**src/rtl/quad_gen.sv**
```systemverilog
// quad_gen -- quadrature encoder signal generator.
//
// Steps an emulated encoder from its current position toward a requested
// target. Each position change is one quadrature phase transition on
// (enc_a, enc_b). Consecutive transitions are spaced max(period, MIN_PERIOD)+1
// clocks apart, so a downstream debounce filter always sees stable phases.
//
// Optional feature: define QUAD_GEN_INDEX_EN to drive enc_z high while
// position == 0 and (A,B) == 00. When the macro is undefined, enc_z is
// constant 0.
//
// Ports:
//   clk       in   single clock, rising edge
//   reset_n   in   synchronous, active-low reset
//   target    in   [WIDTH]     requested position, captured on load
//   load      in   one-cycle strobe that captures target
//   period    in   [DIV_WIDTH] clocks per phase, sampled on entry to WAIT
//   enc_a     out  quadrature channel A (registered)
//   enc_b     out  quadrature channel B (registered)
//   enc_z     out  index channel (registered, optional)
//   position  out  [WIDTH]     current emitted count
//   busy      out  high while stepping toward the target
//   done      out  one-cycle pulse when the target is reached
module quad_gen #(
  parameter int WIDTH      = 8,
  parameter int DIV_WIDTH  = 16,
  parameter int MIN_PERIOD = 16
) (
  input  logic                 clk,
  input  logic                 reset_n,
  input  logic [WIDTH-1:0]     target,
  input  logic                 load,
  input  logic [DIV_WIDTH-1:0] period,
  output logic                 enc_a,
  output logic                 enc_b,
  output logic                 enc_z,
  output logic [WIDTH-1:0]     position,
  output logic                 busy,
  output logic                 done
);

  localparam logic [WIDTH-1:0]     HALF  = {1'b1, {(WIDTH-1){1'b0}}};
  localparam logic [DIV_WIDTH-1:0] MIN_P = DIV_WIDTH'(MIN_PERIOD);

  typedef enum logic [1:0] {IDLE, WAIT, STEP} state_t;

  state_t               state_reg, state_next;
  logic [WIDTH-1:0]     tgt_reg, tgt_next;
  logic [WIDTH-1:0]     pos_reg, pos_next;
  logic [DIV_WIDTH-1:0] cnt_reg, cnt_next;
  logic [DIV_WIDTH-1:0] eff_reg, eff_next;
  logic                 a_reg, a_next;
  logic                 b_reg, b_next;
  logic                 done_reg, done_next;

  logic [DIV_WIDTH-1:0] eff_cand;
  logic [WIDTH-1:0]     diff;
  logic                 step_up;
  logic [WIDTH-1:0]     pos_step;
  logic [WIDTH-1:0]     cmp_tgt;

  // Clamp the requested period so a phase never gets shorter than the
  // downstream debounce history.
  assign eff_cand = (period < MIN_P) ? MIN_P : period;

  // Shortest-way direction: a distance of exactly half the range goes up.
  assign diff     = tgt_reg - pos_reg;
  assign step_up  = (diff <= HALF);
  assign pos_step = step_up ? pos_reg + WIDTH'(1) : pos_reg - WIDTH'(1);

  // A load landing on the STEP edge is judged against the post-step position.
  assign cmp_tgt  = load ? target : tgt_reg;

  always_comb begin
    state_next = state_reg;
    tgt_next   = tgt_reg;
    pos_next   = pos_reg;
    cnt_next   = cnt_reg;
    eff_next   = eff_reg;
    a_next     = a_reg;
    b_next     = b_reg;
    done_next  = 1'b0;
    case (state_reg)
      IDLE: begin
        if (load) begin
          tgt_next = target;
          if (target != pos_reg) begin
            state_next = WAIT;
            cnt_next   = '0;
            eff_next   = eff_cand;
          end else begin
            done_next = 1'b1;
          end
        end
      end
      WAIT: begin
        if (load) begin
          tgt_next = target;
        end
        if (load && (target == pos_reg)) begin
          state_next = IDLE;
          cnt_next   = '0;
          done_next  = 1'b1;
        end else if (cnt_reg == eff_reg - DIV_WIDTH'(1)) begin
          state_next = STEP;
        end else begin
          cnt_next = cnt_reg + DIV_WIDTH'(1);
        end
      end
      STEP: begin
        // Up: 00->10->11->01->00 ; down is the exact reverse.
        // Only one of A/B changes per step by construction.
        if (step_up) begin
          a_next = ~b_reg;
          b_next = a_reg;
        end else begin
          a_next = b_reg;
          b_next = ~a_reg;
        end
        pos_next = pos_step;
        tgt_next = cmp_tgt;
        if (pos_step == cmp_tgt) begin
          state_next = IDLE;
          done_next  = 1'b1;
        end else begin
          state_next = WAIT;
          cnt_next   = '0;
          eff_next   = eff_cand;
        end
      end
      default: begin
        state_next = IDLE;
      end
    endcase
  end

  always_ff @(posedge clk) begin
    if (!reset_n) begin
      state_reg <= IDLE;
      tgt_reg   <= '0;
      pos_reg   <= '0;
      cnt_reg   <= '0;
      eff_reg   <= MIN_P;
      a_reg     <= 1'b0;
      b_reg     <= 1'b0;
      done_reg  <= 1'b0;
    end else begin
      state_reg <= state_next;
      tgt_reg   <= tgt_next;
      pos_reg   <= pos_next;
      cnt_reg   <= cnt_next;
      eff_reg   <= eff_next;
      a_reg     <= a_next;
      b_reg     <= b_next;
      done_reg  <= done_next;
    end
  end

`ifdef QUAD_GEN_INDEX_EN
  logic z_reg;
  always_ff @(posedge clk) begin
    if (!reset_n) begin
      z_reg <= 1'b0;
    end else begin
      z_reg <= (pos_next == '0) && !a_next && !b_next;
    end
  end
  assign enc_z = z_reg;
`else
  assign enc_z = 1'b0;
`endif

  assign enc_a    = a_reg;
  assign enc_b    = b_reg;
  assign position = pos_reg;
  assign busy     = (state_reg != IDLE);
  assign done     = done_reg;

endmodule

```
**config.mk**
```make
export PLATFORM = asap7
export DESIGN_NAME = quad_gen
export DESIGN_NICKNAME = d
export VERILOG_FILES = /design/src/rtl/quad_gen.sv
export SDC_FILE = /design/constraint.sdc
export NUM_CORES = 1
export LEC_CHECK = 0
export BUFFER_PORTS_ARGS = -buffer_cell BUFx2_ASAP7_75t_R
export CAP_MARGIN = 0
export CELL_PAD_IN_SITES_DETAIL_PLACEMENT = 0
export CELL_PAD_IN_SITES_GLOBAL_PLACEMENT = 1
export CORE_MARGIN = 1
export CORE_UTILIZATION = 35
export CORNER = TC
export DETAILED_ROUTE_END_ITERATION = 10
export GPL_TIMING_DRIVEN = 1
export HOLD_SLACK_MARGIN = 8.0
export PLACE_DENSITY_LB_ADDON = 0.1
export SETUP_SLACK_MARGIN = 10.0
export SKIP_CTS_REPAIR_TIMING = 1
export SYNTH_ARGS = -nofsm -noshare
export SYNTH_HDL_FRONTEND = slang
export SYNTH_SLANG_ARGS = --single-unit
```
**constraint.sdc**
```tcl
# times in ps, capacitances in fF
create_clock -name clk -period 635 [get_ports clk]
set_clock_uncertainty 20 [all_clocks]
set_input_delay 31.75 -clock clk [delete_from_list [all_inputs] [get_ports clk]]
set_output_delay 31.75 -clock clk [all_outputs]
set_load 2 [all_outputs]
```
**Word-level counts from Yosys, hierarchy flattened**

Cells that the tools add are included.

- $add $sub $neg: 5
- Multipliers: 0
- Div/mod/pow operators: 0
- $lt $le $gt $ge: 2
- Eq/ne operators: 11
- Shift operators: 0
- Multiplexer cells: 26
- Bitwise gates (word level): 2
- Reductions and logical operators: 9

Operators by type and width:

| operator | count |
|---|---|
| 2-to-1 mux 16 bit | 9 |
| case mux 16 bit (3 select lines) | 1 |
| case mux 16 bit (2 select lines) | 1 |
| adder 16 x 1 -> 16 bit, second input constant | 1 |
| equality test 16 bit | 1 |
| equality test 8 bit | 2 |
| less-than comparator 16 x 5 -> 1 bit, second input constant | 1 |
| 2-to-1 mux 8 bit | 2 |
| subtractor 16 x 1 -> 16 bit, second input constant | 1 |
| adder 8 x 1 -> 8 bit, second input constant | 1 |
| less-or-equal comparator 8 bit, second input constant | 1 |
| 2-to-1 mux 2 bit | 4 |
| != test 8 bit | 1 |
| subtractor 8 x 1 -> 8 bit, second input constant | 1 |
| subtractor 8 bit | 1 |
| 2-to-1 mux 1 bit | 7 |
| != test 2 bit, second input constant | 3 |
| != test 3 bit, second input constant | 2 |
| case mux 2 bit (3 select lines) | 1 |
| AND reduction 5 bit | 1 |
| AND reduction 4 bit | 1 |
| nonzero test 2 bit | 2 |
| case mux 1 bit (3 select lines) | 1 |
| AND reduction 3 bit | 1 |
| other kinds (7) | 8 |

- Bits in registers: 53
- Latch bits: 0
- Bits in writable memories: 0
- ROM bits: 0
- Bits of input ports: 27
- Output and inout port bits: 13
- Word-level logic and storage cells: 63
- Memories kept: 0

**Depth between registers and ports, before layout**

Gate-level depths: netlist of the first run.

- Word-level depth: 6
- Mapped depth: 19
- Mapped depth without buffers: 16

**Worst setup path after synthesis of the first run**

OpenSTA, ideal clock, no wires.

- Kind: reg-to-reg
- From: register pos_reg[4], in the netlist position[4]
- To: register eff_reg[11]
- Setup time: 20.2 ps
- Arrival time: 595.4 ps
- Data required time: 594.8 ps
- Setup slack: -0.6 ps
- Stages on the path, launching flop included: 20
- Buffers on the path: 3
- Clock period less this slack: 635.6 ps
- Cell sequence: DFFHQNx1 > BUFx6f > XNOR2x1 > OA211x2 > OA31x2 > OA21x2 > AOI22x1 > INVx5 > FAx1 > INVx1 > OR5x1 > INVx1 > AO32x1 > XNOR2x1 > XNOR2x1 > AND3x2 > BUFx6f > BUFx6f > AO211x2 > OA211x2

- Word-level cells in the longest chain between the ends: 6
- Elaborated cells between the ends (all ways): 10
- Those cells by class: add/sub: 3; order compare: 1; eq/ne: 4; mux: 1; reduce/logical: 1

RTL lines:

| item | line | text |
|---|---|---|
| start: declaration | 49 | `logic [WIDTH-1:0] pos_reg, pos_next;` |
| start signal: assignment | 150 | `pos_reg <= pos_next;` |
| subtractor 8 bit | 67 | `assign diff = tgt_reg - pos_reg;` |
| less-or-equal comparator 8 bit | 68 | `assign step_up = (diff <= HALF);` |
| 2-to-1 mux 8 bit | 69 | `assign pos_step = step_up ? pos_reg + WIDTH'(1) : pos_reg - WIDTH'(1);` |
| equality test 8 bit | 122 | `if (pos_step == cmp_tgt) begin` |
| != test 2 bit (no line) | n/a |  |
| AND reduction 4 bit (no line) * | n/a |  |
| end signal: assignment | 152 | `eff_reg <= eff_next;` |
| end: declaration | 51 | `logic [DIV_WIDTH-1:0] eff_reg, eff_next;` |

Mark *: on every way between the ends. The rest lies on a longest branch, timed or not.
A chain may end at the register's enable or synchronous reset.

**Worst setup path after layout of the first run**

- From: register pos_reg[4], in the netlist position[4]
- To: register cnt_reg[3]

- Word-level cells in the longest chain between the ends: 6
- Elaborated cells between the ends (all ways): 15
- Those cells by class: add/sub: 3; order compare: 1; eq/ne: 6; mux: 3; reduce/logical: 2

RTL lines:

| item | line | text |
|---|---|---|
| subtractor 8 bit | 67 |  |
| less-or-equal comparator 8 bit | 68 |  |
| 2-to-1 mux 8 bit | 69 |  |
| equality test 8 bit | 122 |  |
| != test 2 bit (no line) | n/a |  |
| AND reduction 5 bit (no line) | n/a |  |
| end signal: assignment | 151 | `cnt_reg <= cnt_next;` |
| end: declaration | 50 | `logic [DIV_WIDTH-1:0] cnt_reg, cnt_next;` |

Parallel ways exist; a longest one is shown, timed or not.

==> out/metrics.cfg, run 1 <==
[outcome]
run_status = complete, no violations

[die]
dieHeight_um = 15.78
num_rows = 50
core_area_um2 = 185.2
initial_core_util_pct = 35.87
die-area_um2 = 248.9
floorplan.io_pins = 40
die_w_um = 15.78

[routing]
route.antenna.remaining_nets = 0
drtPass1Iterations = 6
dr_total_vias = 4830
first_iter_violations = 141
drt-vias-per-instance = 7.124
routed_wirelength_mm = 1.511
remaining_drcs = 0
avgRoutedWirePerCell_um = 2.229

[critical_path]
slowest_delay_ps = 74
crit_path_max_fanout = 8
worstReg2RegStart = position[4]
cp_slowest_cell = DFFHQNx1
worst-endpoint-arrival_ps = 636
worstSetupPathType = reg2reg
crit_path_frequent_cell = XNOR2x1
worst_setup_path_end_kind = flop
worstPathCellList = XNOR2x1 -> OA211x2 -> OA31x2 -> OA21x2 -> AOI22x1 -> INVx5 -> FAx1 -> INVx1 -> OR5x1 -> INVx1 -> AO32x1 -> XNOR2x1 -> XNOR2x1 -> AND4x1 -> AND2x2 -> AO221x1
critPathRequiredTime_ps = 666
crit_start = position[4]
crit_path_start_kind = flop

[yosys]
synth_most_common_cell = DFFHQNx1
async_reset_ff_share_pct = 0
top_flip_flop_cell_by_instance_count_after_synthesis = DFFHQNx1
yosys.area.top_type = DFFHQNx1
synth_common_cells = DFFHQNx1 (53), INVx1 (39), XNOR2x2 (35), NAND2x1 (34), OA211x2 (33)
compound_gate_fraction_of_synth_area_pct = 28.18
synth_sequential_area_ratio_pct = 23.27
synthesis.yosys.warnings = 1
yosys.cell_types.count = 43
netlist.area_leader.share_pct = 23.27
yosys.area_share.simple_pct = 25.94
synth_cells = 523
synthAdderAreaFrac_pct = 0.5048
synth.ff_latch_count = 53
synth.net_count = 551
synthXorXnorAreaFrac_pct = 13.85
main_combinational_cell_family_by_area_after_synthesis = compound AO/OA/AOI/OAI gates
netlist_top_cells_area = DFFHQNx1 (23%), XNOR2x2 (8.5%), AO211x2 (6.0%), OA211x2 (5.8%), NAND2x1 (4.5%)
synth.cell_area_um2 = 66.43
synthesized_area_per_cell_um2 = 0.1270

[global_route]
grt.m2_usage_pct = 15.52
gr-usage-m4_pct = 1.638
globalRouteTotalUtil_pct = 7.473
first_global_vias = 4627
largest_net_degree_at_the_start_of_global_routing = 62
busiest_layer = M3
use_m3_pct = 17.05
remaining_overflow_grt = 0
grt_pass1_wl_mm = 2.350

[pwr]
clkPwrFrac_pct = 22.7
powerDensity_mw_per_mm2 = 3553
peak_vdd_ir_uv = 1309
p_comb_share_pct = 34.7
net-switching-power_uw = 88.90
netSwitchingFraction_pct = 33.93
seqPwrFrac_pct = 42.6
internal_power_uw = 173.1
power.leakage_uw = 0.06480

[min_path]
min_from = period[4]
min_path_type = in2reg

[place]
gp_routability_congestion = 0.5343
portBuffers = 38
hpwlAfterDp_mm = 1.130

[run]
drv_cap = 0

[clocking]
clk-insertion-delay-late_ps = 62
cts_sinks = 53
clockBufferDepth = 2
clock_tree.root_cell = BUFx4
clkSlewWorstSetupHoldPaths_ps = 33
htreeDepth = 2
clock_tree_from_tritoncts = done
cts_inserted_buffers = 5

[sta]
finalSetupViolations = 0
timing.final.hold_violations = 0
unrepaired_setup_endpoints_after_global_routing = true
slew_headroom_pct = 50.36
final.period_utilization_pct = 95.27
worst_pin_slew_ps = 158.8
fin_setup_tns_ps = 0
maxSlewViolCount = 0
fin_hold_ws_ps = 14.75
period_needed_ps = 604.9
max_clock_freq_mhz = 1653

[layout]
n_antenna_cell = 0
final_layout_size_suffix_gt1_share_pct = 44.81
layout_stage_area_growth_over_the_synthesis_result_pct = 11.04
finalNetCount = 605
area_used_by_multi_input_combinational_logic_um2 = 45.59
fillCellCount = 954
seqCellArea_um2 = 15.45

## worst max-delay path, delay by kind of cell (launching register included)
| kind | cells | cell delay, ps |
|---|---|---|
| adder cells (fa/ha/maj) | 1 | 29 |
| AND/OR/NAND/NOR | 3 | 149 |
| AO/OA/AOI/OAI | 6 | 183 |
| buffers and inverters | 3 | 39 |
| XOR/XNOR | 3 | 95 |
| flip-flops | 1 | 74 |
## area by class of cell
class,count,area share (%)
clock buffers,6,0.9686
repair buffers,84,8.796
inverters,46,2.925
well taps,100,3.953
flip-flops and latches,53,20.95
tie cells,1,0.05930
clock inverters,2,0.5337
multi-input cells,386,61.81
## power by group through the flow
stage	logic (uW)	registers (uW)	clock network (uW)
after CTS	88.0	112	61.3
after global placement	87.2	116	0
after floorplan	80.5	112	0
final	91.0	112	59.5
after detailed placement	87.9	116	0
after global routing	95.7	112	63.9
## metal layers
metal	up-vias	routed length, um
M7	-	0
M6	0	0
M5	0	36
M4	30	71
M3	167	821
M2	2672	581
M1	1961	-
## logic make-up (layout without fill, tap and decap cells)
logic type / Yosys count / after routing
flip-flops: 53 / 53
adder cells (fa/ha/maj): 2 / 2
buffers and inverters: 83 / 138
other: 1 / 1
AND/OR/NAND/NOR: 181 / 181
XOR/XNOR: 57 / 57
AO/OA/AOI/OAI: 146 / 146
## cell usage in the layout (no fill, tap or decap), types with 21 or more instances in the layout
| master | synthesis | layout |
|---|---|---|
| INVx1 | 39 | 39 |
| DFFHQNx1 | 53 | 53 |
| NAND2x1 | 34 | 34 |
| NOR2x1 | 21 | 21 |
| XNOR2x2 | 35 | 35 |
| AO21x1 | 31 | 31 |
| AND2x2 | 24 | 24 |
| BUFx2 | 25 | 67 |
| AND3x1 | 26 | 26 |
| OA211x2 | 33 | 33 |
## through the flow
step | setup slack, ps | instance area [um2] | util (%) | power, uW | std cells
after floorplan | 6.713 | 66.56 | - | 193.0 | 523
after global placement | 9.224 | 70.29 | 37.96 | 203.2 | 640
after detailed placement | 2.065 | 70.29 | 37.96 | 203.9 | 640
after CTS | -1.681 | 71.40 | 38.56 | 261.1 | 648
after global routing | 8.936 | 73.76 | 39.83 | 271.8 | 678
final | 30.05 | 73.76 | 39.83 | 262.0 | 678
## path summary, 6_finish.rpt
kind / endpoint / slack (ps) / cells past startpoint
setup / recovery: cnt_reg[3] / 30 / 16
hold reg to reg: cnt_reg[15] / 43 / 1
hold / removal: eff_reg[4] / 15 / 6
setup reg to reg: cnt_reg[3] / 30 / 16
Note: power is estimated with default switching activity, not from simulation.
==> run 2, diff against run 1 <==
--- a/config.mk
+++ b/config.mk
@@ -12,6 +12,7 @@
 export CORE_MARGIN = 1
 export CORE_UTILIZATION = 35
 export CORNER = TC
+export CTS_CLUSTER_DIAMETER = 25
 export DETAILED_ROUTE_END_ITERATION = 10
 export GPL_TIMING_DRIVEN = 1
 export HOLD_SLACK_MARGIN = 8.0
==> constraint.sdc (replaced) <==
# times in ps, capacitances in fF
create_clock -name clk -period 663 [get_ports clk]
set_clock_uncertainty 20 [all_clocks]
set_input_delay 33.15 -clock clk [delete_from_list [all_inputs] [get_ports clk]]
set_output_delay 33.15 -clock clk [all_outputs]
set_load 2 [all_outputs]
==> run 2 against run 1 <==
- worst setup slack better by 7.2 ps
- power down 3.8%
- combinational power down 4.4%
- die area unchanged
- sequential share of layout area up 0.062 points
- fmax down 3.3%
==> out/metrics.cfg, run 2 (synthesis gave the netlist of run 1 again) <==
[critical_path]
crit_path_max_fanout = 16
worst-endpoint-arrival_ps = 655
crit_start = position[4]
critPathRequiredTime_ps = 693
worstReg2RegStart = position[4]
crit_path_start_kind = flop
worst_setup_path_end_kind = flop
worstSetupPathType = reg2reg

[sta]
final.period_utilization_pct = 94.38
maxSlewViolCount = 0
slew_headroom_pct = 48.84
max_clock_freq_mhz = 1598
period_needed_ps = 625.7
timing.final.hold_violations = 0
finalSetupViolations = 0
fin_setup_tns_ps = 0
unrepaired_setup_endpoints_after_global_routing = false
worst_pin_slew_ps = 163.7

[die]
num_rows = 50
dieHeight_um = 15.78
floorplan.io_pins = 40
initial_core_util_pct = 35.87
die-area_um2 = 248.9
core_area_um2 = 185.2
die_w_um = 15.78

[pwr]
powerDensity_mw_per_mm2 = 3427
peak_vdd_ir_uv = 961.0
power.leakage_uw = 0.06473

[clocking]
clk-insertion-delay-late_ps = 62
cts_inserted_buffers = 5
cts_sinks = 53
clockBufferDepth = 2
clock_tree_from_tritoncts = done
htreeDepth = 2
clock_tree.root_cell = BUFx4
clkSlewWorstSetupHoldPaths_ps = 33

[layout]
postLayoutCellArea_um2 = 73.54
final_layout_size_suffix_gt1_share_pct = 44.81
finalNetCount = 605
seqCellArea_um2 = 15.45
fillCellCount = 940
layout_stage_area_growth_over_the_synthesis_result_pct = 10.71
n_antenna_cell = 0
layout.cells.most_common_list = BUFx2 (67), DFFHQNx1 (53), INVx1 (39), XNOR2x2 (35), NAND2x1 (34)
mostFrequentLayoutCell = BUFx2
area_used_by_multi_input_combinational_logic_um2 = 45.49

[global_route]
globalRouteTotalUtil_pct = 7.445
grt_pass1_wl_mm = 2.326
first_global_vias = 4474
remaining_overflow_grt = 0
largest_net_degree_at_the_start_of_global_routing = 62

[routing]
drt-vias-per-instance = 7.226
routed_wirelength_mm = 1.517
dr_total_vias = 4899
route.antenna.remaining_nets = 0
first_iter_violations = 71
drtPass1Iterations = 4
remaining_drcs = 0
avgRoutedWirePerCell_um = 2.237

[place]
gp_routability_congestion = 0.5369
post_dp_cell_area_um2 = 70.12
portBuffers = 38
hpwlAfterDp_mm = 1.132

[outcome]
run_status = complete, no violations

[min_path]
min_from = target[1]
min_path_type = in2reg

[run]
drv_cap = 0

[run 2: changes by cell type in the layout (fill, tap and decap cells not counted)]
cell          previous run  this run
BUFx3                   15        14
BUFx4f                   0         1
AND3x4                   1         0
CKINVDCx5p33             1         0
AND3x2                   0         1
BUFx6f                   2         3
INVx3                    1         0
INVx5                    1         2
[run 2: through the flow]
| stage | worst slack (ps) | cells | hold WS (ps) | total power, uW | utilization, % |
|---|---|---|---|---|---|
| final | 37.27 | 678 | 16.65 | 252.0 | 39.72 |
| after global routing | 15.75 | 678 | 11.87 | 260.7 | 39.72 |
| after CTS | 34.60 | 646 | -20.40 | 249.5 | 38.37 |
| after detailed placement | 38.96 | 638 | 45.59 | 194.3 | 37.87 |
| after global placement | 50.14 | 638 | 45.75 | 193.9 | 37.87 |
| after floorplan | 27.38 | 523 | 32.55 | 184.8 | - |
[run 2: cell type report]
class / instances / area share (%)
Clock buffer: 7 / 1.130
Tap cell: 100 / 3.965
Tie cell: 1 / 0.05948
Sequential cell: 53 / 21.02
Multi-Input combinational cell: 386 / 61.86
Timing Repair Buffer: 84 / 8.902
Inverter: 46 / 2.934
Clock inverter: 1 / 0.1388
[run 2: per-layer routing]
layer,wire (um),track usage [%],part of all wire [%],vias to the layer above
M6,0,0,0,0
M1,-,-,-,1962
M7,0,0,0,-
M3,823,16.98,54,162
M5,33,1.735,2.2,2
M2,597,15.32,39,2741
M4,62,1.701,4.1,32
[run 2: critical path, cell delays in order (launching register included)]
cell	delay [ps]
DFFHQNx1	84
XNOR2x1	38
OA211x2	44
OA31x2	30
OA21x2	28
AOI22x1	27
INVx5	17
FAx1	29
BUFx3	28
AOI221x1	14
AO32x1	38
XNOR2x2	32
XNOR2x2	42
NOR3x2	27
BUFx3	44
AO211x2	35
OA211x2	26
[run 2: path summary, 6_finish.rpt]
path,end,slack (ps),cells past startpoint
min reg2reg,cnt_reg[15],45,1
min,tgt_reg[1],17,4
max reg2reg,eff_reg[5],37,16
max,eff_reg[5],37,16
[run 2: where the power goes]
part | total [uW] | internal (uW) | switching [uW] | leakage (uW)
Sequential | 107 | 99.7 | 7.43 | 0.0118
Clock | 57.8 | 23.8 | 34.0 | 0.00117
Combinational | 87.0 | 44.3 | 42.7 | 0.0518
Total | 252 | 168 | 84.1 | 0.0647
